**src/rtl/filter_pkg.sv**
```systemverilog
// Constants and types shared between the sample source and the filter it feeds.
package filter_pkg;

    localparam int DataWidth = 16;
    localparam int RateWidth = 16;
    localparam int CntWidth  = 16;

    typedef logic [DataWidth-1:0] sample_t;

    typedef enum logic {
        IDLE,
        REQ
    } src_state_e;

endpackage

```
**src/rtl/sample_fifo.sv**
```systemverilog
// Register-array FIFO with wrap-flag pointers; pop data is the registered head.
module sample_fifo #(
    parameter int DataWidth = 16,
    parameter int Depth     = 16
) (
    input  logic                   clk_i,
    input  logic                   rst_i,
    input  logic                   push,
    input  logic [DataWidth-1:0]   push_data,
    output logic                   full,
    input  logic                   pop,
    output logic [DataWidth-1:0]   pop_data,
    output logic                   empty,
    output logic [$clog2(Depth):0] fill
);

    localparam int AddrWidth = $clog2(Depth);

    logic [AddrWidth:0]   wr_ptr;
    logic [AddrWidth:0]   rd_ptr;
    logic [DataWidth-1:0] mem [Depth];
    logic                 do_push;
    logic                 do_pop;

    // Pointers carry one extra MSB so equal low bits can mean either full or empty.
    assign empty = (wr_ptr == rd_ptr);
    assign full  = (wr_ptr[AddrWidth] != rd_ptr[AddrWidth]) &&
                   (wr_ptr[AddrWidth-1:0] == rd_ptr[AddrWidth-1:0]);
    assign fill  = wr_ptr - rd_ptr;

    assign do_push  = push && !full;
    assign do_pop   = pop && !empty;
    assign pop_data = mem[rd_ptr[AddrWidth-1:0]];

    always_ff @(posedge clk_i) begin
        if (rst_i) begin
            wr_ptr <= '0;
            rd_ptr <= '0;
        end else begin
            if (do_push) wr_ptr <= wr_ptr + (AddrWidth+1)'(1);
            if (do_pop)  rd_ptr <= rd_ptr + (AddrWidth+1)'(1);
        end
    end

    always_ff @(posedge clk_i) begin
        if (!rst_i && do_push) mem[wr_ptr[AddrWidth-1:0]] <= push_data;
    end

endmodule

```
**src/rtl/sample_source.sv**
```systemverilog
// Producer side of the filter sample input: buffers samples and offers one per rate tick.
module sample_source
    import filter_pkg::*;
#(
    parameter int DataWidth = filter_pkg::DataWidth,
    parameter int Depth     = 16,
    parameter int RateWidth = filter_pkg::RateWidth,
    parameter int CntWidth  = filter_pkg::CntWidth
) (
    input  logic                   clk_i,
    input  logic                   rst_i,
    input  logic                   enable_i,
    input  logic [RateWidth-1:0]   rate_div_i,
    input  logic                   wr_valid_i,
    output logic                   wr_ready_o,
    input  logic [DataWidth-1:0]   wr_data_i,
    output logic                   data_out_req_o,
    input  logic                   data_out_gnt_i,
    output logic [DataWidth-1:0]   data_out_o,
    output logic [$clog2(Depth):0] fill_o,
    output logic [CntWidth-1:0]    underrun_cnt_o,
    output logic [CntWidth-1:0]    stall_cnt_o
);

    // Handshakes: a write moves when wr_valid_i && wr_ready_o on a clock edge.
    // Once data_out_req_o rises, it and data_out_o stay stable until the edge
    // where data_out_gnt_i is high; that edge completes the transfer.

    src_state_e           state_q;
    logic [RateWidth-1:0] tick_cnt;
    logic                 tick;
    logic                 fifo_full;
    logic                 fifo_empty;
    logic                 fifo_push;
    logic                 fifo_pop;
    logic [DataWidth-1:0] fifo_head;

    assign tick       = enable_i && (tick_cnt == rate_div_i);
    assign wr_ready_o = !fifo_full;
    assign fifo_push  = wr_valid_i && wr_ready_o;
    assign fifo_pop   = (state_q == IDLE) && tick && !fifo_empty;

    sample_fifo #(
        .DataWidth (DataWidth),
        .Depth     (Depth)
    ) u_fifo (
        .clk_i     (clk_i),
        .rst_i     (rst_i),
        .push      (fifo_push),
        .push_data (wr_data_i),
        .full      (fifo_full),
        .pop       (fifo_pop),
        .pop_data  (fifo_head),
        .empty     (fifo_empty),
        .fill      (fill_o)
    );

    always_ff @(posedge clk_i) begin
        if (rst_i || !enable_i || tick) tick_cnt <= '0;
        else                            tick_cnt <= tick_cnt + RateWidth'(1);
    end

    // Ticks that land while a request is outstanding are dropped, never queued.
    always_ff @(posedge clk_i) begin
        if (rst_i) begin
            state_q        <= IDLE;
            data_out_req_o <= 1'b0;
            data_out_o     <= '0;
            underrun_cnt_o <= '0;
            stall_cnt_o    <= '0;
        end else begin
            case (state_q)
                IDLE: begin
                    if (tick) begin
                        if (!fifo_empty) begin
                            data_out_o     <= fifo_head;
                            data_out_req_o <= 1'b1;
                            state_q        <= REQ;
                        end else if (underrun_cnt_o != '1) begin
                            underrun_cnt_o <= underrun_cnt_o + CntWidth'(1);
                        end
                    end
                end
                REQ: begin
                    if (data_out_gnt_i) begin
                        data_out_req_o <= 1'b0;
                        state_q        <= IDLE;
                    end else if (tick && stall_cnt_o != '1) begin
                        stall_cnt_o <= stall_cnt_o + CntWidth'(1);
                    end
                end
                default: begin
                    data_out_req_o <= 1'b0;
                    state_q        <= IDLE;
                end
            endcase
        end
    end

endmodule

```
**config.mk**
```make
export PLATFORM = asap7
export DESIGN_NAME = sample_source
export DESIGN_NICKNAME = d
export VERILOG_FILES = /design/src/rtl/filter_pkg.sv /design/src/rtl/sample_fifo.sv /design/src/rtl/sample_source.sv
export SDC_FILE = /design/constraint.sdc
export NUM_CORES = 1
export LEC_CHECK = 0
export BUFFER_PORTS_ARGS = -buffer_cell BUFx2_ASAP7_75t_R
export CAP_MARGIN = 20
export CELL_PAD_IN_SITES_DETAIL_PLACEMENT = 1
export CELL_PAD_IN_SITES_GLOBAL_PLACEMENT = 1
export CORE_ASPECT_RATIO = 1.25
export CORE_UTILIZATION = 25
export CORNER = TC
export CTS_BUF_LIST = BUFx8_ASAP7_75t_R
export DETAILED_ROUTE_END_ITERATION = 10
export GPL_TIMING_DRIVEN = 0
export PLACE_DENSITY = 0.49
export SLEW_MARGIN = 20
export SYNTH_ARGS = -nofsm -noshare
export SYNTH_HDL_FRONTEND = slang
export SYNTH_HIERARCHICAL = 1
export SYNTH_MINIMUM_KEEP_SIZE = 0
export SYNTH_SLANG_ARGS = --single-unit
export TNS_END_PERCENT = 20
```
**constraint.sdc**
```tcl
# times in ps, capacitances in fF
create_clock -name clk_i -period 558 [get_ports clk_i]
set_input_delay 0 -clock clk_i [delete_from_list [all_inputs] [get_ports clk_i]]
set_output_delay 0 -clock clk_i [all_outputs]
set_load 2 [all_outputs]
```
Word level (Yosys, flattened, before mapping)
Memory sizes are Yosys's and may differ from the RTL's. A register that Yosys moved wholly into a read port is not among the register bits.
Cells that the tools add are included.
{"block": "word_totals", "ramBits": 256, "input_bits": 37, "mem_count": 1, "output_inout_bits": 55, "register_bits": 60}
{"name": "u_fifo.mem", "words": 16, "word_bits": 16, "rd": 1, "rd_clocked_by_memory_dff": 1, "wr": 1, "line_no": "sample_fifo.sv:21", "text": "logic [DataWidth-1:0] mem [Depth];"}
{"block": "classes", "n_eq_ne": 9, "n_bitwise": 3, "reduce_logical": 19, "addsub": 6, "n_mux": 10}
{"op": "$add 16x1->16 const B", "n": 3}
{"op": "$ne 16x16->1 const B", "n": 2}
{"op": "$eq 16x16->1", "n": 1}
{"op": "$add 5x1->5 const B", "n": 2}
{"op": "$logic_and 1x1->1", "n": 9}
{"op": "$reduce_and 3->1", "n": 3}
{"op": "$mux 1", "n": 8}
{"op": "$ne 2x2->1 const B", "n": 3}
{"op": "$eq 5x5->1", "n": 1}
{"op": "$sub 5x5->5", "n": 1}
{"op": "$eq 4x4->1", "n": 1}
{"op": "$logic_not 1->1", "n": 4}
{"op": "$pmux 1 s2", "n": 2}
{"op": "$reduce_and 4->1", "n": 1}
{"op": "$not 1->1", "n": 3}
{"op": "$logic_or 1x1->1", "n": 2}
{"op": "$ne 1x1->1", "n": 1}

Longest topological paths before layout
Gate-level depths: netlist of run 1.
{"block": "logic_depth", "ltp_word": 8, "mapped_depth": 16}

Modules after synthesis
The synthesis of run 1 kept the hierarchy.
{"module": "sample_fifo", "instances": 1, "seq_area_each_um2": 78.732, "area_each_um2": 194.104, "cells_per_inst": 1589}
{"module": "sample_source", "instances": 1, "seq_area_each_um2": 19.246, "area_each_um2": 48.027, "cells_per_inst": 372}

Worst setup path before layout of run 1
OpenSTA, ideal clock, no wires.
{"block": "synth_path", "path_type": "reg2reg", "startpoint": "reg u_fifo.wr_ptr[1]", "endpoint": "mem u_fifo.mem[5][10]", "n_path_buf": 5, "path_stages_with_launch": 14, "path_slack_ps": 104.4, "setup_ps": 17.0, "arrival_time_ps": 436.7, "cell_sequence": "DFFHQNx1 > XOR2x2 > OR5x1 > BUFx6f > INVx5 > BUFx12f > BUFx12f > INVx1 > AND2x2 > BUFx2 > AND5x1 > BUFx2 > AND3x1 > AO21x2"}
{"block": "synth_via", "elab_chain_len": 8}
{"item": "start: declaration", "line_no": "sample_fifo.sv:19", "text": "logic [AddrWidth:0] wr_ptr;"}
{"item": "start signal: assignment", "line_no": "sample_fifo.sv:40", "text": "if (do_push) wr_ptr <= wr_ptr + (AddrWidth+1)'(1);"}
{"item": "$eq 4x4->1", "line_no": "sample_fifo.sv:28", "text": "(wr_ptr[AddrWidth-1:0] == rd_ptr[AddrWidth-1:0]);"}
{"item": "$logic_and 1x1->1", "line_no": "sample_fifo.sv:27", "text": "assign full = (wr_ptr[AddrWidth] != rd_ptr[AddrWidth]) &&"}
{"item": "net fifo_full", "line_no": "sample_source.sv:32", "text": "logic fifo_full;"}
{"item": "$logic_not 1->1", "line_no": "sample_source.sv:39", "text": "assign wr_ready_o = !fifo_full;"}
{"item": "net wr_ready_o", "line_no": "sample_source.sv:15", "text": "output logic wr_ready_o,"}
{"item": "$logic_and 1x1->1", "line_no": "sample_source.sv:40", "text": "assign fifo_push = wr_valid_i && wr_ready_o;"}
{"item": "net fifo_push", "line_no": "sample_source.sv:34", "text": "logic fifo_push;"}
{"item": "$logic_and 1x1->1", "line_no": "sample_fifo.sv:31", "text": "assign do_push = push && !full;"}
{"item": "$logic_and 1x1->1", "line_no": "sample_fifo.sv:46", "text": "if (!rst_i && do_push) mem[wr_ptr[AddrWidth-1:0]] <= push_data;"}
{"item": "$mux 1", "line_no": "sample_fifo.sv:46"}
{"item": "$mux 1 (not written as such)", "line_no": "sample_fifo.sv:46"}
{"item": "end: declaration", "line_no": "sample_fifo.sv:21"}
The timed path passes the listed nets, and every way through them passes these cells.

Final worst setup path of run 1
{"block": "layout_path", "startpoint": "reg u_fifo.wr_ptr[1]", "endpoint": "mem u_fifo.mem[5][9]"}
{"block": "layout_via", "elab_chain_len": 8}
{"item": "$eq 4x4->1", "line_no": "sample_fifo.sv:28"}
{"item": "$logic_and 1x1->1", "line_no": "sample_fifo.sv:27"}
{"item": "net fifo_full", "line_no": "sample_source.sv:32"}
{"item": "$logic_not 1->1", "line_no": "sample_source.sv:39"}
{"item": "$logic_and 1x1->1", "line_no": "sample_source.sv:40"}
{"item": "net fifo_push", "line_no": "sample_source.sv:34"}
{"item": "$logic_and 1x1->1", "line_no": "sample_fifo.sv:31"}
{"item": "$logic_and 1x1->1", "line_no": "sample_fifo.sv:46"}
{"item": "$mux 1", "line_no": "sample_fifo.sv:46"}
{"item": "$mux 1 (not written as such)", "line_no": "sample_fifo.sv:46"}
The timed path passes the listed nets, and every way through them passes these cells.

==> impl_metrics.csv, run 1 <==
group,metric,value,unit
worst_setup_path,critical_path_arrival,599,ps
routing,firstDrtPassIters,7,
place,dp.cells,2372,
worst_setup_path,cp_cell_sequence,"XOR2x2, OR5x1, BUFx6f, INVx5, BUFx12f, BUFx12f, INVx1, AND2x2, BUFx2, AND5x1, NAND2x2, BUFx6f, AO21x2",
sta,finalSetupViolCount,0,
logic_synthesis,synth_compound_area_frac,0.218,
pwr,p_leak,0.285,uW
die,ios,92,
clock_tree,cts.clk_slew.worst_paths,15,ps
logic_synthesis,synth.avg_cell_area,0.123,um^2
clock_tree,cts_buffer_depth,3,
pwr,switching_share,0.235,
worst_setup_path,worstPathBufferInverterCount,7,
global_route,grt_pass1_vias,17200,
worst_setup_path,reg2reg_depth,13,
worst_setup_path,critPathLaunch,"u_fifo/wr_ptr[1]",
routing,wirelength,7.87,mm
sta,rsz0062_at_grt,"false",
logic_synthesis,ys_warn_count,33,
pwr,max-vdd-ir-drop,1.40,mV
sta,fmax,1910,MHz
worst_setup_path,worstSetupPathType,"register to register",
worst_setup_path,crit_slowest_cell,"DFFHQNx1",
logic_synthesis,syn-cell-area,242,um^2
global_route,grt_max_degree,13,
routing,vias_per_cell,7.37,
sta,fin_crit_sh,0.939,
worst_setup_path,regToRegStartpoint,"u_fifo/wr_ptr[1]",
routing,wl_per_cell,3.12,um
pwr,finalPower,1620,uW
worst_hold_path,hold_path.class,"input port to register",
worst_setup_path,cp.depth,13,
pwr,power.internal,1240,uW
die,start_util,0.252,
clock_tree,cts_sinks,336,
sta,worst_clock_skew,5.99,ps
clock_tree,cts-buffers-inserted,45,
sta,worst_pin_slew,111,ps
logic_synthesis,synth_common_cells,"DFFHQNx1, INVx1, AND3x1, NAND2x1, AO21x1",
clock_tree,cts_tree,"done",
cells_and_area,syn2layout_area_growth,13.4,%
logic_synthesis,synth_fa_ha_area_frac,0.00277,
die,die_y,36.8,um
worst_setup_path,crit_family,"simple AND/OR/NAND/NOR gates",
run,maxCapViolCount,0,
logic_synthesis,synth_top_area_share,0.405,
logic_synthesis,synth.distinct_cells,47,
logic_synthesis,synth-xor-area-share,0.0160,
logic_synthesis,async_flop_share,0,
logic_synthesis,ys_ff_latch,336,
routing,final_antenna_net_count,0,
die,rows,128,
logic_synthesis,ys.flop_type,"DFFHQNx1",
logic_synthesis,synth_area_leader_cell,"DFFHQNx1",
logic_synthesis,synth_top_cells_by_area,"DFFHQNx1, AND3x1, OA211x2",
cells_and_area,layout.cells.non_filler,2521,
logic_synthesis,yosysSeqAreaShare,0.405,
routing,first_iter_violations,437,
global_route,grt_usage,0.0842,
sta,slew_violations,0,
worst_setup_path,critPathCaptureType,"register",
worst_setup_path,crit_path_max_fanout,10,
pwr,seq_power_share,0.503,
worst_setup_path,slowest_delay,78,ps
worst_setup_path,cp-start-kind,"register",
cells_and_area,fillers,5243,
logic_synthesis,syn_inst,1961,
logic_synthesis,yosys.area_share.simple,0.238,
worst_setup_path,cp_data_required_time,632,ps
routing,drcViolationCount,0,
cells_and_area,n_antenna_cell,0,
place,io_buffers,90,
sta,period_needed,524,ps
worst_hold_path,min_path_cells,5,
run_status,outcome,"completed",
global_route,grt_pass1_wl,11.1,mm
pwr,pwr-share-clk,0.386,
cells_and_area,fin_util,0.286,
pwr,power_frac_comb,0.111,
logic_synthesis,synth_comb_area_leader,"simple AND/OR/NAND/NOR gates",
place,hpwl,5.87,mm
die,dieArea,1100,um^2
die,die_width,29.8,um
cells_and_area,final_layout_size_suffix_gt1_frac,0.366,
die,coreArea,959,um^2
sta,finalSetupTns,0,ps
clock_tree,ctsRootBufferMaster,"BUFx8",
clock_tree,clk_latency,88,ps
pwr,power_density,5920,nW/um^2
cells_and_area,finalNetCount,2215,
global_route,gr-total-overflow,0,
worst_hold_path,worst_hold_startpoint,"wr_data_i[3]",
logic_synthesis,syn_nets,2000,
sta,slew_headroom,0.654,
sta,hold_violations,0,
pwr,p_sw,382,uW
routing,num_vias,18600,
clock_tree,htreeDepth,2,
logic_synthesis,synthMostInstantiatedCell,"DFFHQNx1",
place,globalplace.congestion,0.578,
-- worst register-to-register path, stage delays in order, from the launching register on --
cell and delay [ps]:
DFFHQNx1 78, XOR2x2 39, OR5x1 52, BUFx6f 28, INVx5 19, BUFx12f 23, BUFx12f 21, INVx1 15
AND2x2 26, BUFx2 32, AND5x1 64, NAND2x2 52, BUFx6f 36, AO21x2 25
-- routing by layer --
layer  routed length, um  vias to the layer above  GRT usage
M6                     0                        0          0
M4                   474                      125     0.0158
M1                     -                     7053          -
M3                  4060                      856      0.188
M2                  3170                    10500      0.187
M7                     0                        -          0
M5                   163                        0     0.0148
-- cells by family after synthesis --
| family | after synthesis |
|---|---|
| fa+ha+maj | 4 |
| compound gates | 497 |
| simple gates | 612 |
| xor+xnor | 24 |
| buf+inv | 488 |
| flops | 336 |
-- sequential cells by signal (all words and copies together), names as in the netlist, named ones only --
| signal | cells |
|---|---|
| data_out_o | 16 |
| data_out_req_o | 1 |
| u_fifo/wr_ptr | 5 |
| u_fifo/mem | 256 |
| u_fifo/rd_ptr | 5 |
| tick_cnt | 16 |
| state_q | 1 |
| underrun_cnt_o | 16 |
| stall_cnt_o | 16 |
-- per-stage QoR --
step	instance area, um^2	setup slack, ps	hold WS, ps
after floorplan	242	104	15.6
final	275	33.9	4.85
after global placement	258	32.8	34.5
after global routing	275	16.1	1.18
after detailed placement	258	31.3	35.7
after CTS	275	30.1	0.272
-- worst paths after layout --
kind | endpoint | slack [ps]
max | u_fifo/mem[5][9] | 34
min | u_fifo/mem[2][3] | 5
max reg2reg | u_fifo/mem[5][9] | 34
min reg2reg | stall_cnt_o[14] | 57
-- area by class of cell --
class,count,area (um^2),area share
buffer,156,14.8,0.0538
timing repair buffer,168,12.2,0.0446
clock buffer,58,10.1,0.0370
clock inverter,13,0.671,0.00244
multi-input combinational,1137,115,0.418
sequential,336,98.0,0.357
inverter,332,14.6,0.0533
tap,321,9.36,0.0341
-- repair_timing --
action                                  CTS  global route
gates resized for setup                   0             0
setup buffers                             0             0
endpoints found under the setup margin    0             0
hold buffers                             78             0
hold endpoints to repair                168             0
-- power by group through the flow --
| stage | Sequential (uW) | Combinational, uW | Clock, uW |
|---|---|---|---|
| global placement | 840 | 169 | 0 |
| CTS | 818 | 180 | 637 |
| detailed placement | 840 | 169 | 0 |
| finish | 818 | 180 | 627 |
| global route | 819 | 189 | 664 |
| floorplan | 837 | 134 | 0 |
-- layout by cell type, fill, tap and decap left out, types with 12 or more instances in the layout --
cell type,count
OA211x2,153
INVx1,336
OA21x2,50
BUFx3,21
BUFx8,58
DFFHQNx1,336
OA33x2,32
BUFx6f,32
AO21x1,159
OR5x1,12
OR4x1,13
XOR2x2,16
AO21x2,80
AND4x1,38
NOR2x1,18
NAND2x1,176
OR3x1,62
AND3x1,210
BUFx2,267
AND2x2,33
Note: power is estimated with default switching activity, not from simulation.
==> inputs of run 2 (changes only) <==
CTS_BUF_LIST = BUFx16f_ASAP7_75t_R   (was BUFx8_ASAP7_75t_R)
SLEW_MARGIN = default   (was 20)
==> run 2 against run 1 <==
Effect of this change: sequential share of layout area is 0.57 points higher; maximum frequency down 1.1%; wire length down 1.6%; largest cell class unchanged; sequential power about the same; largest power group unchanged; die area did not move; combinational power is essentially flat; clock power fell by 7.0%.
==> impl_metrics.csv, run 2 (synthesized netlist as in run 1, its figures left out) <==
group,metric,value,unit
place,globalplace.congestion,0.578,
pwr,p_leak,0.281,uW
global_route,gr-total-overflow,0,
die,rows,128,
worst_setup_path,critPathLaunch,"u_fifo/wr_ptr[1]",
worst_setup_path,cp_data_required_time,619,ps
routing,vias_per_cell,7.43,
die,die_width,29.8,um
sta,slew_headroom,0.651,
place,place_area,258,um^2
sta,period_needed,530,ps
worst_hold_path,worst_hold_startpoint,"wr_data_i[15]",
sta,holdWs,7.86,ps
clock_tree,htreeDepth,1,
routing,num_vias,18300,
cells_and_area,n_antenna_cell,0,
place,dp_slack,31.3,ps
clock_tree,clk_latency,77,ps
cells_and_area,final_layout_size_suffix_gt1_frac,0.350,
routing,first_iter_violations,419,
sta,finalSetupViolCount,0,
routing,m2Wirelength,3.16,mm
routing,drcViolationCount,0,
routing,wl_per_cell,3.15,um
sta,slew_violations,0,
cells_and_area,finalNetCount,2161,
global_route,grt_usage,0.0825,
die,dieArea,1100,um^2
cells_and_area,final_cell_mix,"DFFHQNx1, INVx1, BUFx2, AND3x1, NAND2x1",
sta,worst_slack,28.4,ps
pwr,power.internal,1190,uW
global_route,grt_pass1_wl,10.9,mm
worst_setup_path,reg2reg_depth,13,
routing,wirelength,7.74,mm
global_route,grt_pass1_vias,16800,
die,start_util,0.252,
die,coreArea,959,um^2
worst_setup_path,reg2reg_slack,28,ps
worst_setup_path,cp-endpoint,"u_fifo/mem[5][9]",
routing,m4_length,433,um
sta,worst_clock_skew,7.90,ps
clock_tree,cts-buffers-inserted,21,
clock_tree,cts_buffer_depth,3,
pwr,switching_share,0.246,
cells_and_area,syn2layout_area_growth,11.6,%
worst_setup_path,rr_endpoint,"u_fifo/mem[5][9]",
sta,finalSetupTns,0,ps
worst_setup_path,critPathCaptureType,"register",
pwr,power_frac_comb,0.112,
clock_tree,cts_tree,"done",
place,io_buffers,90,
routing,final_antenna_net_count,0,
routing,highest_layer,"M5",
worst_setup_path,crit_slowest_cell,"DFFHQNx1",
run_status,outcome,"completed",
place,hpwl,5.87,mm
worst_hold_path,hold_path.class,"input port to register",
run,maxCapViolCount,0,
worst_setup_path,slowest_delay,79,ps
die,die_y,36.8,um
pwr,seq_power_share,0.518,
global_route,grt_max_degree,23,
routing,wl_m3,4.03,mm
routing,firstDrtPassIters,4,
clock_tree,cts.clk_slew.worst_paths,16,ps
cells_and_area,final_common_cell,"DFFHQNx1",
pwr,max-vdd-ir-drop,2.39,mV
worst_setup_path,critical_path_arrival,591,ps
pwr,p_sw,387,uW
worst_setup_path,regToRegStartpoint,"u_fifo/wr_ptr[1]",
sta,worst_pin_slew,112,ps
pwr,pwr-share-clk,0.370,
sta,fmax,1890,MHz
sta,rsz0062_at_grt,"false",
worst_setup_path,worstSetupPathType,"register to register",
cells_and_area,largest_register_ffs,256,
clock_tree,postCtsSetupBuffers,0,
clock_tree,cts_sinks,336,
clock_tree,ctsRootBufferMaster,"BUFx16f",
sta,fin_crit_sh,0.949,
worst_setup_path,cp-start-kind,"register",
cells_and_area,stdcell_area,270,um^2
worst_setup_path,cp_cell_sequence,"XOR2x2, OR5x1, BUFx6f, INVx5, BUFx12f, BUFx12f, INVx1, AND2x2, BUFx2, AND5x1, NAND2x2, BUFx6f, AO21x2",
sta,hold_violations,0,
die,ios,92,
cells_and_area,fillers,5204,
worst_setup_path,crit_path_max_fanout,10,
pwr,power_density,5830,nW/um^2
run 2: changes by cell type in the layout (fill, tap and decap cells not counted), sizes merged:
| cell | previous run | this run |
|---|---|---|
| BUF | 382 | 318 |
| INV | 345 | 346 |
run 2: timing repair:
action,in CTS,in global routing
hold endpoints to repair,122,0
hold buffers,48,0
resized for setup,0,0
run 2: area by class of cell:
type                    count  area, um^2  share of cell area
clock inverters            14       0.977             0.00361
multi-input cells        1137         115               0.425
clock buffers              24        7.70              0.0285
inverters                 332        14.6              0.0542
repair buffers            138        10.1              0.0372
flip-flops and latches    336        98.0               0.363
plain buffers             156        14.8              0.0547
well taps                 321        9.36              0.0346
run 2: power by group through the flow:
stage               Combinational (uW)  Clock, uW  Sequential [uW]
floorplan                          134          0              837
global route                       186        613              816
global placement                   169          0              840
detailed placement                 169          0              840
CTS                                177        594              817
finish                             177        583              816
run 2: worst min-delay path by stage:
stage,end,slack (ps),depth (start not counted)
finish,u_fifo/mem[2][15],8,5
global route,u_fifo/mem[2][13],1,5
CTS,u_fifo/mem[0][13],0.1,5
detailed placement,data_out_req_o,36,3
global placement,data_out_req_o,35,3
floorplan,data_out_req_o,16,2
run 2: layer usage:
layer,global-route usage,up-vias
M1,-,6936
M2,0.186,10400
M3,0.186,801
M4,0.0125,90
M5,0.0116,0
M6,0,0
M7,0,-
run 2: metrics by stage:
step | util | cells | power, uW
floorplan | - | 1961 | 971
global placement | 0.269 | 2372 | 1010
detailed placement | 0.269 | 2372 | 1010
CTS | 0.282 | 2458 | 1590
global route | 0.282 | 2458 | 1620
finish | 0.282 | 2458 | 1580
run 2: critical path: cells and delay by family, from the launching register on:
| family | cells | cell delay (ps) |
|---|---|---|
| AND/OR/NAND/NOR | 4 | 191 |
| buffers and inverters | 7 | 167 |
| AO/OA/AOI/OAI | 1 | 24 |
| XOR/XNOR | 1 | 39 |
| flip-flops | 1 | 79 |
==> inputs of run 3 (changes only) <==
PLACE_DENSITY = default   (was 0.49)
PLACE_DENSITY_LB_ADDON = 0.1   (was default)
==> run 3 against run 2 <==
Effect of this change: clock skew is 1.5 ps higher; highest routed layer unchanged; count of clock-buffer cells in the layout is 1 higher; critical path depth stayed put; wire length is 2.5% higher; critical endpoint is now u_fifo/mem[0][11]; largest power group unchanged; sequential cell count stayed put; first-iteration DRC count is 16% lower; combinational power hardly changed; non-clock buffer count is 10 higher; maximum frequency is 1.2% higher; largest cell class unchanged; total power is 1.1% higher; global-route usage is 0.25 points higher.
==> impl_metrics.csv, run 3 (synthesized netlist as in run 1, its figures left out) <==
group,metric,value,unit
run_status,outcome,"completed",
routing,wl_per_cell,3.21,um
worst_setup_path,worstPathBufferInverterCount,6,
routing,final_antenna_net_count,0,
cells_and_area,final_common_cell,"DFFHQNx1",
routing,drcViolationCount,0,
worst_setup_path,crit_path_max_fanout,10,
sta,slew_violations,0,
clock_tree,htreeDepth,1,
clock_tree,cts_sinks,336,
routing,vias_per_cell,7.24,
routing,first_iter_violations,353,
place,dp.cells,2372,
cells_and_area,final_cell_mix,"DFFHQNx1, INVx1, BUFx2, AND3x1, NAND2x1",
clock_tree,postCtsSetupBuffers,0,
sta,worst_pin_slew,96.4,ps
routing,firstDrtPassIters,6,
sta,fin_crit_sh,0.938,
worst_setup_path,cp_data_required_time,620,ps
worst_setup_path,crit_family,"simple AND/OR/NAND/NOR gates",
clock_tree,cts_buffer_depth,3,
clock_tree,ctsRootBufferMaster,"BUFx16f",
clock_tree,postCtsResizedCells,0,
worst_setup_path,cp_cell_sequence,"XOR2x2, OR5x1, BUFx6f, INVx5, BUFx12f, BUFx12f, INVx1, AND2x2, AND2x2, AND5x1, NAND2x1, BUFx3, AO21x1",
die,ios,92,
worst_setup_path,worstSetupPathType,"register to register",
cells_and_area,largest_register_ffs,256,
clock_tree,cts_tree,"done",
sta,fmax,1910,MHz
sta,finalSetupViolCount,0,
pwr,power_density,5870,nW/um^2
die,start_util,0.252,
cells_and_area,n_antenna_cell,0,
sta,hold_violations,0,
routing,wirelength,7.94,mm
routing,num_vias,17900,
global_route,gr-total-overflow,0,
worst_setup_path,rr_endpoint,"u_fifo/mem[0][11]",
worst_setup_path,crit_slowest_cell,"DFFHQNx1",
worst_hold_path,worst_hold_startpoint,"rst_i",
clock_tree,cts.hold.buffers_added,58,
worst_setup_path,reg2reg_depth,13,
worst_setup_path,critical_path_arrival,585,ps
cells_and_area,final_layout_size_suffix_gt1_frac,0.353,
cells_and_area,finalNetCount,2172,
pwr,p_leak,0.283,uW
worst_setup_path,regToRegStartpoint,"u_fifo/wr_ptr[1]",
pwr,max-vdd-ir-drop,2.43,mV
sta,finalSetupTns,0,ps
die,rows,128,
worst_hold_path,hold_path_end,"underrun_cnt_o[15]",
sta,period_needed,523,ps
die,dieArea,1100,um^2
worst_hold_path,hold_path.class,"input port to register",
worst_hold_path,min_path_cells,5,
sta,holdWs,8.00,ps
cells_and_area,layout.cells.non_filler,2470,
sta,worst_clock_skew,9.39,ps
worst_setup_path,reg2reg_slack,35,ps
place,io_buffers,90,
worst_setup_path,cp.depth,13,
clock_tree,cts-buffers-inserted,22,
die,die_width,29.8,um
cells_and_area,syn2layout_area_growth,12.1,%
worst_setup_path,cp-start-kind,"register",
sta,slew_headroom,0.699,
sta,rsz0062_at_grt,"false",
die,die_y,36.8,um
global_route,grt_usage,0.0849,
global_route,grt_pass1_vias,17000,
worst_setup_path,critPathLaunch,"u_fifo/wr_ptr[1]",
global_route,grt_max_degree,22,
worst_setup_path,slowest_delay,80,ps
run,maxCapViolCount,0,
place,globalplace.congestion,0.582,
die,coreArea,959,um^2
worst_setup_path,critPathCaptureType,"register",
clock_tree,clk_latency,80,ps
place,hpwl,6.04,mm
global_route,grt_pass1_wl,11.2,mm
clock_tree,cts.clk_slew.worst_paths,21,ps
-- run 3: cell types whose count changed in the layout (fill, tap and decap cells not counted), sizes merged --
cell     delta
CKINVDC     +1
BUF        +11
-- run 3: worst max path at each step --
stage / endpoint
2_1_floorplan: u_fifo/mem[5][10]
3_3_place_gp: u_fifo/mem[0][11]
3_5_place_dp: u_fifo/mem[0][10]
4_1_cts: u_fifo/mem[0][9]
5_1_grt: u_fifo/mem[0][9]
6_report: u_fifo/mem[0][11]
-- run 3: final cells by class --
cell class | count | area, um^2
repair buffers | 148 | 10.8
well taps | 321 | 9.36
inverters | 332 | 14.6
plain buffers | 156 | 14.8
multi-input cells | 1137 | 115
clock inverters | 15 | 1.15
flip-flops and latches | 336 | 98.0
clock buffers | 25 | 8.02
fillers | 5113 | 688
-- run 3: through the flow --
stage                     worst slack [ps]  utilization  area, um^2  total power [uW]
after global routing                  13.8        0.283         271              1640
final                                 34.6        0.283         271              1590
after CTS                             27.0        0.283         271              1610
after global placement                33.4        0.269         258              1010
after detailed placement              32.6        0.269         258              1010
after floorplan                        104            -         242               971
-- run 3: worst min-delay path: stages --
cell	delay (ps)
BUFx2	14
BUFx2	18
BUFx2	18
BUFx2	33
AOI21x1	14
-- run 3: layer usage --
layer  share of wire  global-route usage  up-vias  routed length [um]
M4             0.046              0.0121       69                 366
M1                 -                   -     6961                   -
M5             0.013              0.0103        0                 104
M3              0.52               0.192      587                4130
M2              0.42               0.193    10300                3340
M7                 0                   0        -                   0
M6                 0                   0        0                   0
-- run 3: power breakdown --
| group | total, uW | switching [uW] | internal [uW] |
|---|---|---|---|
| sequential | 816 | 24.4 | 792 |
| clock | 600 | 285 | 316 |
| combinational | 177 | 83.8 | 92.9 |
